### config.mk
export PLATFORM = ihp-sg13g2
export DESIGN_NAME = ccg_sig_collector
export DESIGN_NICKNAME = d
export VERILOG_FILES = /design/src/rtl/ccg_sig_collector_pkg.sv /design/src/rtl/ccg_sig_collector_misr.sv /design/src/rtl/ccg_sig_collector.sv
export SDC_FILE = /design/constraint.sdc
export NUM_CORES = 1
export LEC_CHECK = 0
export BUFFER_PORTS_ARGS = -buffer_cell sg13g2_buf_4
export CORE_UTILIZATION = 40
export CTS_CLUSTER_DIAMETER = 200
export DETAILED_ROUTE_END_ITERATION = 10
export PLACE_DENSITY_LB_ADDON = 0.08
export REMOVE_ABC_BUFFERS = 1
export SYNTH_ARGS = -nofsm -noshare
export SYNTH_HDL_FRONTEND = slang
export SYNTH_SLANG_ARGS = --single-unit
export TNS_END_PERCENT = 1
### constraint.sdc
create_clock -name clk -period 1.3 [get_ports clk]
set_input_delay 0.26 -clock clk [delete_from_list [all_inputs] [get_ports clk]]
set_output_delay 0.26 -clock clk [all_outputs]
set_load 0.02 [all_outputs]
### src/rtl/ccg_sig_collector_pkg.sv
// Shared types and defaults for the CCG signature-collector harness.
// Holds the sweep FSM states, the default MISR constants and the signature type.
package ccg_tb_pkg;

    localparam int          SIGW_DEF = 16;
    localparam logic [15:0] POLY_DEF = 16'h1021;
    localparam logic [15:0] SEED_DEF = 16'h0000;

    typedef logic [SIGW_DEF-1:0] sig_t;

    typedef enum logic [1:0] {
        IDLE  = 2'd0,
        RUN   = 2'd1,
        DRAIN = 2'd2,
        DONE  = 2'd3
    } ccg_state_e;

endpackage

### src/rtl/ccg_sig_collector_misr.sv
// Galois MISR: shift left, XOR POLY when the outgoing MSB is set, XOR in data.
// load has priority over en so a new sweep always starts from the seed.
module ccg_misr
    import ccg_tb_pkg::*;
#(
    parameter int              SIGW = 16,
    parameter logic [SIGW-1:0] POLY = SIGW'(POLY_DEF)
) (
    input  logic            clk,
    input  logic            rst,
    input  logic            load,
    input  logic [SIGW-1:0] seed,
    input  logic            en,
    input  logic [SIGW-1:0] data_i,
    output logic [SIGW-1:0] sig_o
);

    logic [SIGW-1:0] sig_q;
    logic [SIGW-1:0] sig_d;

    always_comb begin
        sig_d = sig_q;
        if (load) begin
            sig_d = seed;
        end else if (en) begin
            sig_d = {sig_q[SIGW-2:0], 1'b0} ^ (sig_q[SIGW-1] ? POLY : '0) ^ data_i;
        end
    end

    always_ff @(posedge clk or posedge rst) begin
        if (rst) begin
            sig_q <= '0;
        end else begin
            sig_q <= sig_d;
        end
    end

    assign sig_o = sig_q;

endmodule

### src/rtl/ccg_sig_collector.sv
// Exhaustive-sweep harness: drives 2^NIN vectors into a benchmark circuit, folds
// the DUT_LAT-delayed responses into a MISR and offers the signature on valid/ready.
module ccg_sig_collector
    import ccg_tb_pkg::*;
#(
    parameter int              NIN     = 6,
    parameter int              NOUT    = 14,
    parameter int              SIGW    = 16,
    parameter logic [SIGW-1:0] POLY    = SIGW'(POLY_DEF),
    parameter logic [SIGW-1:0] SEED    = SIGW'(SEED_DEF),
    parameter int              DUT_LAT = 0,
    parameter logic [SIGW-1:0] EXPECT  = '0
) (
    input  logic            clk,
    input  logic            rst,
    input  logic            start,
    input  logic            abort,
    output logic            busy,
    output logic [NIN-1:0]  vec_o,
    input  logic [NOUT-1:0] resp_i,
    output logic            sig_valid,
    input  logic            sig_ready,
    output logic [SIGW-1:0] sig_o,
    output logic            pass_o,
    output ccg_state_e      state_dbg
);

    // Handshake: the signature transfers on a cycle where sig_valid && sig_ready;
    // while sig_valid && !sig_ready, sig_o and pass_o do not change.

    localparam int           CW   = NIN + 1;
    localparam logic [CW-1:0] LAST = CW'((1 << NIN) - 1);
    // Tag pipeline is at least one bit wide so DUT_LAT=0 needs no special-case ports.
    localparam int           PW   = (DUT_LAT > 0) ? DUT_LAT : 1;
    localparam logic [PW-1:0] TAG_MSB = PW'(1) << (PW - 1);

    ccg_state_e      state_q, state_d;
    logic [CW-1:0]   cnt_q, cnt_d;
    logic [PW-1:0]   tag_q, tag_d;
    logic            run_tag;
    logic            cap_en;
    logic            drain_done;
    logic            misr_load;
    logic [SIGW-1:0] misr_data;
    logic [SIGW-1:0] misr_sig;

    assign run_tag    = (state_q == RUN);
    assign cap_en     = (DUT_LAT == 0) ? run_tag : tag_q[PW-1];
    // After this cycle only the emerging stage may still hold a tag.
    assign drain_done = ((tag_q & ~TAG_MSB) == '0);

    always_comb begin
        state_d   = state_q;
        cnt_d     = cnt_q;
        tag_d     = (tag_q << 1) | PW'(run_tag);
        misr_load = 1'b0;
        case (state_q)
            IDLE: begin
                if (start) begin
                    misr_load = 1'b1;
                    cnt_d     = '0;
                    state_d   = RUN;
                end
            end
            RUN: begin
                if (abort) begin
                    state_d = IDLE;
                    cnt_d   = '0;
                    tag_d   = '0;
                end else begin
                    cnt_d = cnt_q + 1'b1;
                    if (cnt_q == LAST) begin
                        state_d = (DUT_LAT > 0) ? DRAIN : DONE;
                    end
                end
            end
            DRAIN: begin
                if (abort) begin
                    state_d = IDLE;
                    tag_d   = '0;
                end else if (drain_done) begin
                    state_d = DONE;
                end
            end
            DONE: begin
                if (sig_ready) begin
                    state_d = IDLE;
                end
            end
            default: state_d = IDLE;
        endcase
    end

    always_ff @(posedge clk or posedge rst) begin
        if (rst) begin
            state_q <= IDLE;
            cnt_q   <= '0;
            tag_q   <= '0;
        end else begin
            state_q <= state_d;
            cnt_q   <= cnt_d;
            tag_q   <= tag_d;
        end
    end

    always_comb begin
        misr_data             = '0;
        misr_data[NOUT-1:0]   = resp_i;
    end

    ccg_misr #(
        .SIGW (SIGW),
        .POLY (POLY)
    ) u_misr (
        .clk    (clk),
        .rst    (rst),
        .load   (misr_load),
        .seed   (SEED),
        .en     (cap_en),
        .data_i (misr_data),
        .sig_o  (misr_sig)
    );

    assign busy      = (state_q == RUN) || (state_q == DRAIN);
    assign vec_o     = (state_q == RUN) ? cnt_q[NIN-1:0] : '0;
    assign sig_valid = (state_q == DONE);
    assign sig_o     = sig_valid ? misr_sig : '0;
    assign pass_o    = sig_valid && (misr_sig == EXPECT);
    assign state_dbg = state_q;

endmodule
==> results of run 1 <==
## layout make-up
| type | count | area share, % |
|---|---|---|
| clock buffers | 5 | 2.20 |
| clock inverters | 3 | 0.494 |
| inverters | 7 | 1.15 |
| multi-input cells | 115 | 35.6 |
| flip-flops and latches | 25 | 37.1 |
| repair buffers | 60 | 23.4 |
## cells in the mapped netlist (all sizes together)
cell | instances | area, um^2
inv | 7 | 38.1
nor2b | 1 | 12.7
a21oi | 2 | 18.1
xnor2 | 16 | 232
a22oi | 4 | 43.4
or3 | 1 | 12.7
and2 | 23 | 209
buf | 8 | 94.3
nand3 | 3 | 27.2
mux2 | 1 | 18.1
nand2 | 19 | 138
dfrbpq | 25 | 1220
nor2 | 4 | 32.7
and4 | 1 | 16.3
o21ai | 21 | 191
a21o | 5 | 63.5
nand2b | 3 | 27.2
nor3 | 4 | 36.3
xor2 | 3 | 43.5
nor4 | 4 | 43.5
## where the power goes
part / switching, mW / internal (mW)
clock network: 0.178 / 0.149
logic: 0.184 / 0.213
registers: 0.159 / 1.33
## per-stage QoR
step	hold WS, ps	setup slack, ps	util (%)	instances
global route	246	6.71	55.5	215
floorplan	282	42.5	-	147
global placement	308	262	53.4	205
detailed placement	312	223	53.4	205
finish	260	81.8	55.5	215
CTS	257	2.57	54.9	213
## registers in the layout, summed over array words and instances (netlist names)
signal / flops
cnt_q: 7
state_dbg: 2
u_misr.sig_o: 16
## what timing repair did
item	CTS	global route
endpoints found under the setup margin	1	12
resized for setup	1	4
setup buffers	0	2
## final timing paths
check	endpoint	slack (ps)
setup reg to reg	cnt_q[6]	230
max in group asynchronous	state_dbg[0]	680
setup / recovery	pass_o	80
hold / removal	u_misr.sig_o[8]	260
min in group asynchronous	cnt_q[2]	410
hold reg to reg	cnt_q[6]	320
## per-layer routing
metal	vias up	share of wire, %
Metal1	649	-
Metal2	530	60
Metal5	-	0
Metal3	6	40
Metal4	0	0.49
## kinds of logic after synthesis
family          Yosys count  share of synthesized area (%)
buf+inv                  15                           5.25
simple gates             63                           22.0
compound gates           32                           12.5
mux                       1                          0.719
xor+xnor                 19                           10.9
flops                    25                           48.6
## worst register-to-register path, stage delays in order (launching register included)
cell	delay, ps
dfrbpq_1	190
buf_1	160
inv_1	90
o21ai_1	100
buf_1	200
a21o_1	110
a21o_1	100
==> run_results.csv, run 1 <==
group,metric,value,unit
status,outcome,"finished clean",
sta,drv_slew,0,
placement,place_congestion,0.486,
sta,setup_violations,0,
pwr,powerDensity,669,nW/um^2
route,routed_via_density,5.51,
die,taps,0,
min_path,hold_start,"resp_i[8]",
clock_network,htreeDepth,2,
setup_path,startpoint_type,"register",
die,initial_utilization,42.4,%
global_route,antenna_found_initial,0,
min_path,hp-class,"input port to register",
global_route,busiest_layer,"Metal2",
die,core,5950,um^2
placement,place.port_buffers,45,
min_path,min_delay_path_depth,3,
sta,skew,0.598,ps
global_route,grt_pass1_wl,8.09,mm
synth,ys_types,24,
global_route,use_metal3,8.39,%
route,wl_metal3,2.03,mm
synth,yosys_warnings,1,
die,io_pins,46,
setup_path,critical_path_depth,4,
setup_path,critical_path_buf_inv_count,1,
sta,period_needed,1220,ps
route,drt-metal2-wl,3.04,mm
die,fp.dieW,114,um
sta,rsz0062_at_grt,"no",
clock_network,cts_tree,"built",
global_route,grtUsageTotal,5.77,%
placement,hpwl,4.09,mm
synth,ys_ff_latch,25,
route,wl_metal4,25,um
route,dr_total_vias,1185,
cells_and_area,area_growth,31.0,%
setup_path,critPathCaptureType,"output port",
pwr,ir_worst_vdd,0.00538,V
synth,netlist_area,2520,um^2
clock_network,numCtsBuffers,5,
clock_network,clock-sinks,25,
cells_and_area,final_cell_mix,"buf_4, dfrbpq_1, and2_1",
cells_and_area,final_nets,233,
clock_network,clkSlewWorstSetupHoldPaths,50,ps
sta,fin_setup_tns,0,ps
cells_and_area,num-fill-cells,331,
route,wl_per_cell,23.7,um
clock_network,clock_latency,200,ps
global_route,grt_max_degree,9,
setup_path,cp-startpoint,"u_misr.sig_o[9]",
cells_and_area,multiInputGateArea,1180,um^2
setup_path,cp_top_family,"simple AND/OR/NAND/NOR gates",
global_route,grt_use_metal2,15.5,%
setup_path,slowest_stage,"dfrbpq_1",
route,drc_errors,0,
setup_path,worstPathRequired,1040,ps
pwr,p_leak,188,nW
global_route,first_global_vias,1253,
sta,clock.fmax,821,MHz
die,row_count,20,
setup_path,reg2reg_depth,6,
route,routed_wl,5.10,mm
setup_path,path_cells,"nor4_1 -> nand3_1 -> nor2_1 -> buf_4",
sta,worst_pin_slew,193,ps
setup_path,critPathMaxStageDelay,220,ps
setup_path,worstSetupPathType,"register to output port",
die,die_area,13100,um^2
clock_network,cts-hold-fix-buffers,0,
route,drt_iter0_markers,78,
global_route,metal4_usage,0,%
cells_and_area,layout_commonest_cell,"buf_4",
global_route,gr-total-overflow,0,
clock_network,clk_path_buf_depth,2,
cells_and_area,seq_area,1220,um^2
route,postRouteAntennaNets,0,
clock_network,cts-root-buf,"buf_4",
sta,hold_violations,0,
cells_and_area,fin_area,3300,um^2
sta,maxSlewHeadroom,92.3,%
sta,min_period_over_period,93.7,%
placement,post_dp_cell_area,3180,um^2
setup_path,cp_data_arrival_time,960,ps
synth,synth_cells,155,
route,dr.pass1.iters,4,
cells_and_area,n_antenna_cell,0,
setup_path,crit_fanout,4,
die,die_y,114,um
cells_and_area,drive_above_1_share,27.4,%
sta,drv_fanout,0,
setup_path,r2r_start,"state_dbg[1]",
synth,synth_seq_area_share,48.6,%
synth,syn_area_per_cell,16.3,um^2
pwr,total_power,2.21,mW
flow_run,maxCapViolCount,0,
(Power assumes the default switching activity.)
==> inputs of run 2 (changes only) <==
--- a/config.mk
+++ b/config.mk
@@ -9,6 +9,7 @@
 export CORE_UTILIZATION = 40
 export CTS_CLUSTER_DIAMETER = 200
 export DETAILED_ROUTE_END_ITERATION = 10
+export HOLD_SLACK_MARGIN = 0.12
 export PLACE_DENSITY_LB_ADDON = 0.08
 export REMOVE_ABC_BUFFERS = 1
 export SYNTH_ARGS = -nofsm -noshare
==> constraint.sdc (replaced) <==
create_clock -name clk -period 1.3 [get_ports clk]
set_input_delay 0.26 -clock clk [delete_from_list [all_inputs] [get_ports clk]]
set_output_delay 0.26 -clock clk [all_outputs]
set_load 0.1 [all_outputs]
==> run 2 against run 1 <==
Compared with the run above:
- sequential power about the same
- sequential cell count unchanged
- hold slack improved by 8.7 ps
- setup slack got worse by 41 ps
- via count increased by 0.42%
- core utilization increased by 1.8 points
- die area unchanged
- critical path depth unchanged
- largest power group unchanged
- highest routed layer unchanged
==> run_results.csv, run 2 (synthesized netlist as in run 1, its figures left out) <==
group,metric,value,unit
pwr,p_leak,182,nW
clock_network,htreeDepth,2,
route,wl_metal4,64,um
cells_and_area,final_nets,232,
die,core,5950,um^2
cells_and_area,largest_reg_flops,16,
clock_network,clock-sinks,25,
die,die_area,13100,um^2
flow_run,maxCapViolCount,0,
clock_network,clk_path_buf_depth,2,
sta,whs,269,ps
die,fp.dieW,114,um
setup_path,worstSetupPathType,"register to output port",
clock_network,clock_latency,190,ps
route,routed_via_density,5.56,
sta,worst_pin_slew,236,ps
placement,place.port_buffers,45,
route,dr_total_vias,1190,
global_route,grtUsageTotal,5.64,%
die,die_y,114,um
die,row_count,20,
setup_path,startpoint_type,"register",
sta,period_needed,1260,ps
cells_and_area,n_antenna_cell,0,
global_route,antenna_found_initial,0,
route,wl_metal3,2.09,mm
route,postRouteAntennaNets,0,
setup_path,cp_data_arrival_time,1000,ps
global_route,grt_max_degree,9,
sta,skew,1.99,ps
global_route,gr-total-overflow,0,
sta,drv_fanout,0,
clock_network,cts_tree,"built",
route,drt_iter0_markers,55,
die,taps,0,
cells_and_area,area_growth,35.3,%
clock_network,cts-hold-fix-buffers,0,
sta,min_period_over_period,96.9,%
sta,setup_violations,0,
global_route,grt_pass1_wl,8.13,mm
die,io_pins,46,
die,initial_utilization,42.4,%
setup_path,r2r_start,"state_dbg[0]",
sta,clock.fmax,794,MHz
route,routed_wl,5.12,mm
min_path,hp-class,"input port to register",
sta,drv_slew,0,
route,drc_errors,0,
pwr,total_power,2.26,mW
global_route,first_global_vias,1299,
sta,hold_violations,0,
setup_path,r2r_slack,150,ps
clock_network,clkSlewWorstSetupHoldPaths,50,ps
min_path,hold_start,"resp_i[8]",
setup_path,critPathCaptureType,"output port",
clock_network,cts-root-buf,"buf_4",
pwr,ir_worst_vdd,0.00665,V
placement,place_congestion,0.485,
setup_path,crit_fanout,7,
cells_and_area,num-fill-cells,343,
setup_path,worstPathRequired,1040,ps
pwr,powerDensity,664,nW/um^2
cells_and_area,drive_above_1_share,27.6,%
status,outcome,"finished clean",
route,drt-metal2-wl,2.97,mm
cells_and_area,layout_commonest_cell,"buf_4",
route,dr.pass1.iters,7,
placement,hpwl,4.09,mm
cells_and_area,final_cell_mix,"buf_4, dfrbpq_1, and2_1",
clock_network,numCtsBuffers,5,
sta,rsz0062_at_grt,"yes",
sta,maxSlewHeadroom,90.6,%
route,wl_per_cell,23.9,um
setup_path,cp-startpoint,"state_dbg[0]",
==> run 2: cell type report <==
type | count | area [um^2] | share of cell area (%)
multi-input combinational | 115 | 1180 | 34.6
timing repair buffer | 59 | 878 | 25.7
clock buffer | 5 | 72.6 | 2.13
inverter | 7 | 38.1 | 1.12
clock inverter | 3 | 16.3 | 0.479
sequential | 25 | 1220 | 35.9
==> run 2: what timing repair did <==
item | in CTS | in global routing
setup endpoints to repair | 16 | 18
gates resized for setup | 8 | 10
setup buffers | 0 | 1
cloned | 0 | 0
endpoints found under the hold margin | 0 | 0
==> run 2: worst max-delay path, cell delays in order, from the launching register on <==
cell and delay (ps):
dfrbpq_1 220, buf_1 140, nor2b_2 190, and2_1 140
buf_8 110
==> run 2: path summary, 6_finish.rpt <==
path / to / cells after the start
setup / recovery: vec_o[0] / 4
hold / removal: u_misr.sig_o[8] / 3
setup reg to reg: cnt_q[6] / 7
hold reg to reg: u_misr.sig_o[13] / 2
max in group asynchronous: u_misr.sig_o[15] / 3
min in group asynchronous: u_misr.sig_o[11] / 2
==> run 2: metrics by stage <==
step	util, %	cells	cell area (um^2)	setup TNS (ps)	setup WS [ps]
after CTS	56.0	213	3330	0	5.37
after floorplan	-	147	2430	-14330	-827
final	57.3	214	3410	0	40.7
after global routing	57.3	214	3410	-247	-47.0
after detailed placement	53.4	205	3180	0	188
after global placement	53.4	205	3180	0	206
==> run 2: where the power goes <==
group          switching (mW)  internal (mW)
Combinational           0.234          0.219
Clock                   0.171          0.149
Sequential              0.163           1.33
==> run 2: routing by layer <==
| layer | part of all wire (%) | global-route usage, % |
|---|---|---|
| Metal2 | 58 | 15.2 |
| Metal3 | 41 | 8.16 |
| Metal5 | 0 | 0 |
| Metal4 | 1.3 | 0 |
==> inputs of run 3 (changes only) <==
--- a/config.mk
+++ b/config.mk
@@ -6,6 +6,7 @@
 export NUM_CORES = 1
 export LEC_CHECK = 0
 export BUFFER_PORTS_ARGS = -buffer_cell sg13g2_buf_4
+export CORE_MARGIN = 35
 export CORE_UTILIZATION = 40
 export CTS_CLUSTER_DIAMETER = 200
 export DETAILED_ROUTE_END_ITERATION = 10
==> run 3 against run 2 <==
Compared with the run above:
- global-route usage down 1.8 points
- core utilization down 0.47 points
- cell count up 0.93%
- largest cell class unchanged
- highest routed layer unchanged
==> run_results.csv, run 3 (synthesized netlist as in run 1, its figures left out) <==
group,metric,value,unit
sta,min_period_over_period,95.3,%
sta,period_needed,1240,ps
placement,place_congestion,0.531,
sta,setup_violations,0,
cells_and_area,area_growth,35.0,%
placement,dpl_worst_slack,106,ps
setup_path,cp_data_arrival_time,980,ps
sta,whs,267,ps
sta,drv_fanout,0,
route,routed_via_density,5.73,
cells_and_area,final_nets,234,
clock_network,clock-sinks,25,
setup_path,startpoint_type,"register",
route,wl_metal3,3.11,mm
clock_network,cts_tree,"built",
setup_path,critPathMaxStageDelay,220,ps
global_route,grtUsageTotal,3.80,%
min_path,hp-class,"input port to register",
sta,maxSlewHeadroom,81.9,%
die,core,5990,um^2
route,routed_wl,6.14,mm
sta,skew,3.71,ps
clock_network,clk_path_buf_depth,2,
setup_path,path_cells,"and2_2 -> buf_1 -> and2_1 -> buf_4",
die,fp.dieW,149,um
die,io_pins,46,
setup_path,cp_top_family,"buffers and inverters",
sta,fin_setup_tns,0,ps
route,drt_iter0_markers,61,
clock_network,cts-root-buf,"buf_4",
route,drc_errors,0,
setup_path,worstPathRequired,1040,ps
global_route,grt_max_degree,9,
die,die_area,22300,um^2
die,row_count,20,
global_route,first_global_vias,1323,
pwr,p_leak,185,nW
pwr,powerDensity,677,nW/um^2
route,dr_total_vias,1237,
die,die_y,149,um
cells_and_area,drive_above_1_share,27.8,%
die,initial_utilization,42.1,%
die,taps,0,
global_route,antenna_found_initial,0,
sta,finalWorstSetupSlack,61.7,ps
clock_network,htreeDepth,2,
cells_and_area,largest_reg_flops,16,
sta,worst_pin_slew,454,ps
route,drt-metal2-wl,2.94,mm
route,postRouteAntennaNets,0,
route,dr.pass1.iters,4,
cells_and_area,final_cells,216,
status,outcome,"finished clean",
route,wl_per_cell,28.4,um
global_route,gr-total-overflow,0,
placement,place_inst,207,
flow_run,maxCapViolCount,0,
setup_path,critical_path_buf_inv_count,2,
placement,hpwl,5.01,mm
route,wl_metal4,97,um
cells_and_area,multiInputGateArea,1190,um^2
cells_and_area,layout_commonest_cell,"buf_4",
setup_path,worstSetupPathType,"register to output port",
pwr,ir_worst_vdd,0.00662,V
cells_and_area,final_cell_mix,"buf_4, dfrbpq_1, and2_1",
cells_and_area,seq_area,1230,um^2
clock_network,clkSlewWorstSetupHoldPaths,50,ps
setup_path,crit_fanout,5,
clock_network,clock_latency,200,ps
setup_path,slowest_stage,"dfrbpq_2",
clock_network,numCtsBuffers,5,
sta,drv_slew,0,
sta,hold_violations,0,
cells_and_area,n_antenna_cell,0,
sta,clock.fmax,808,MHz
placement,place.port_buffers,45,
setup_path,critPathCaptureType,"output port",
cells_and_area,num-fill-cells,336,
global_route,grt_pass1_wl,9.07,mm
clock_network,cts-hold-fix-buffers,0,
run 3: worst register-to-register path, stage by stage (launching register included):
cell	delay, ps
dfrbpq_2	220
o21ai_1	380
buf_2	230
a21o_1	90
a21o_1	100
run 3: per-stage QoR:
| stage | total power, mW | area (um^2) | utilization (%) |
|---|---|---|---|
| 6_report | 2.30 | 3400 | 56.8 |
| 5_1_grt | 2.41 | 3400 | 56.8 |
| 4_1_cts | 2.29 | 3340 | 55.8 |
| 3_5_place_dp | 1.96 | 3190 | 53.3 |
| 3_3_place_gp | 1.94 | 3190 | 53.3 |
| 2_1_floorplan | 1.77 | 2430 | - |
run 3: what timing repair did:
item | in CTS | in global routing
setup endpoints to repair | 18 | 16
pin swaps | 1 | 1
gates resized for setup | 8 | 7
gates cloned | 0 | 0
setup buffers | 1 | 0
endpoints found under the hold margin | 0 | 0
run 3: path summary, 6_finish.rpt:
kind,from,to,slack [ps],cells past startpoint
hold / removal,resp_i[1],u_misr.sig_o[1],270,3
min in group asynchronous,rst,u_misr.sig_o[8],330,2
max in group asynchronous,rst,u_misr.sig_o[2],670,3
setup reg to reg,state_dbg[0],cnt_q[6],170,4
setup / recovery,state_dbg[0],sig_o[12],60,4
hold reg to reg,u_misr.sig_o[7],u_misr.sig_o[7],330,2
run 3: routing by layer:
metal	vias to the layer above	part of all wire [%]	track usage, %
Metal5	-	0	0
Metal3	25	51	7.00
Metal1	653	-	-
Metal4	0	1.6	0
Metal2	559	48	8.32
run 3: report_power, final:
| part | switching (mW) | internal [mW] | total, mW |
|---|---|---|---|
| clock | 0.177 | 0.149 | 0.326 |
| combinational | 0.256 | 0.233 | 0.489 |
| sequential | 0.160 | 1.33 | 1.49 |
run 3: cell type report:
type / instances / area share (%)
multi-input combinational: 115 / 34.9
clock inverter: 3 / 0.480
sequential: 25 / 36.1
timing repair buffer: 61 / 25.3
clock buffer: 5 / 2.13
inverter: 7 / 1.12
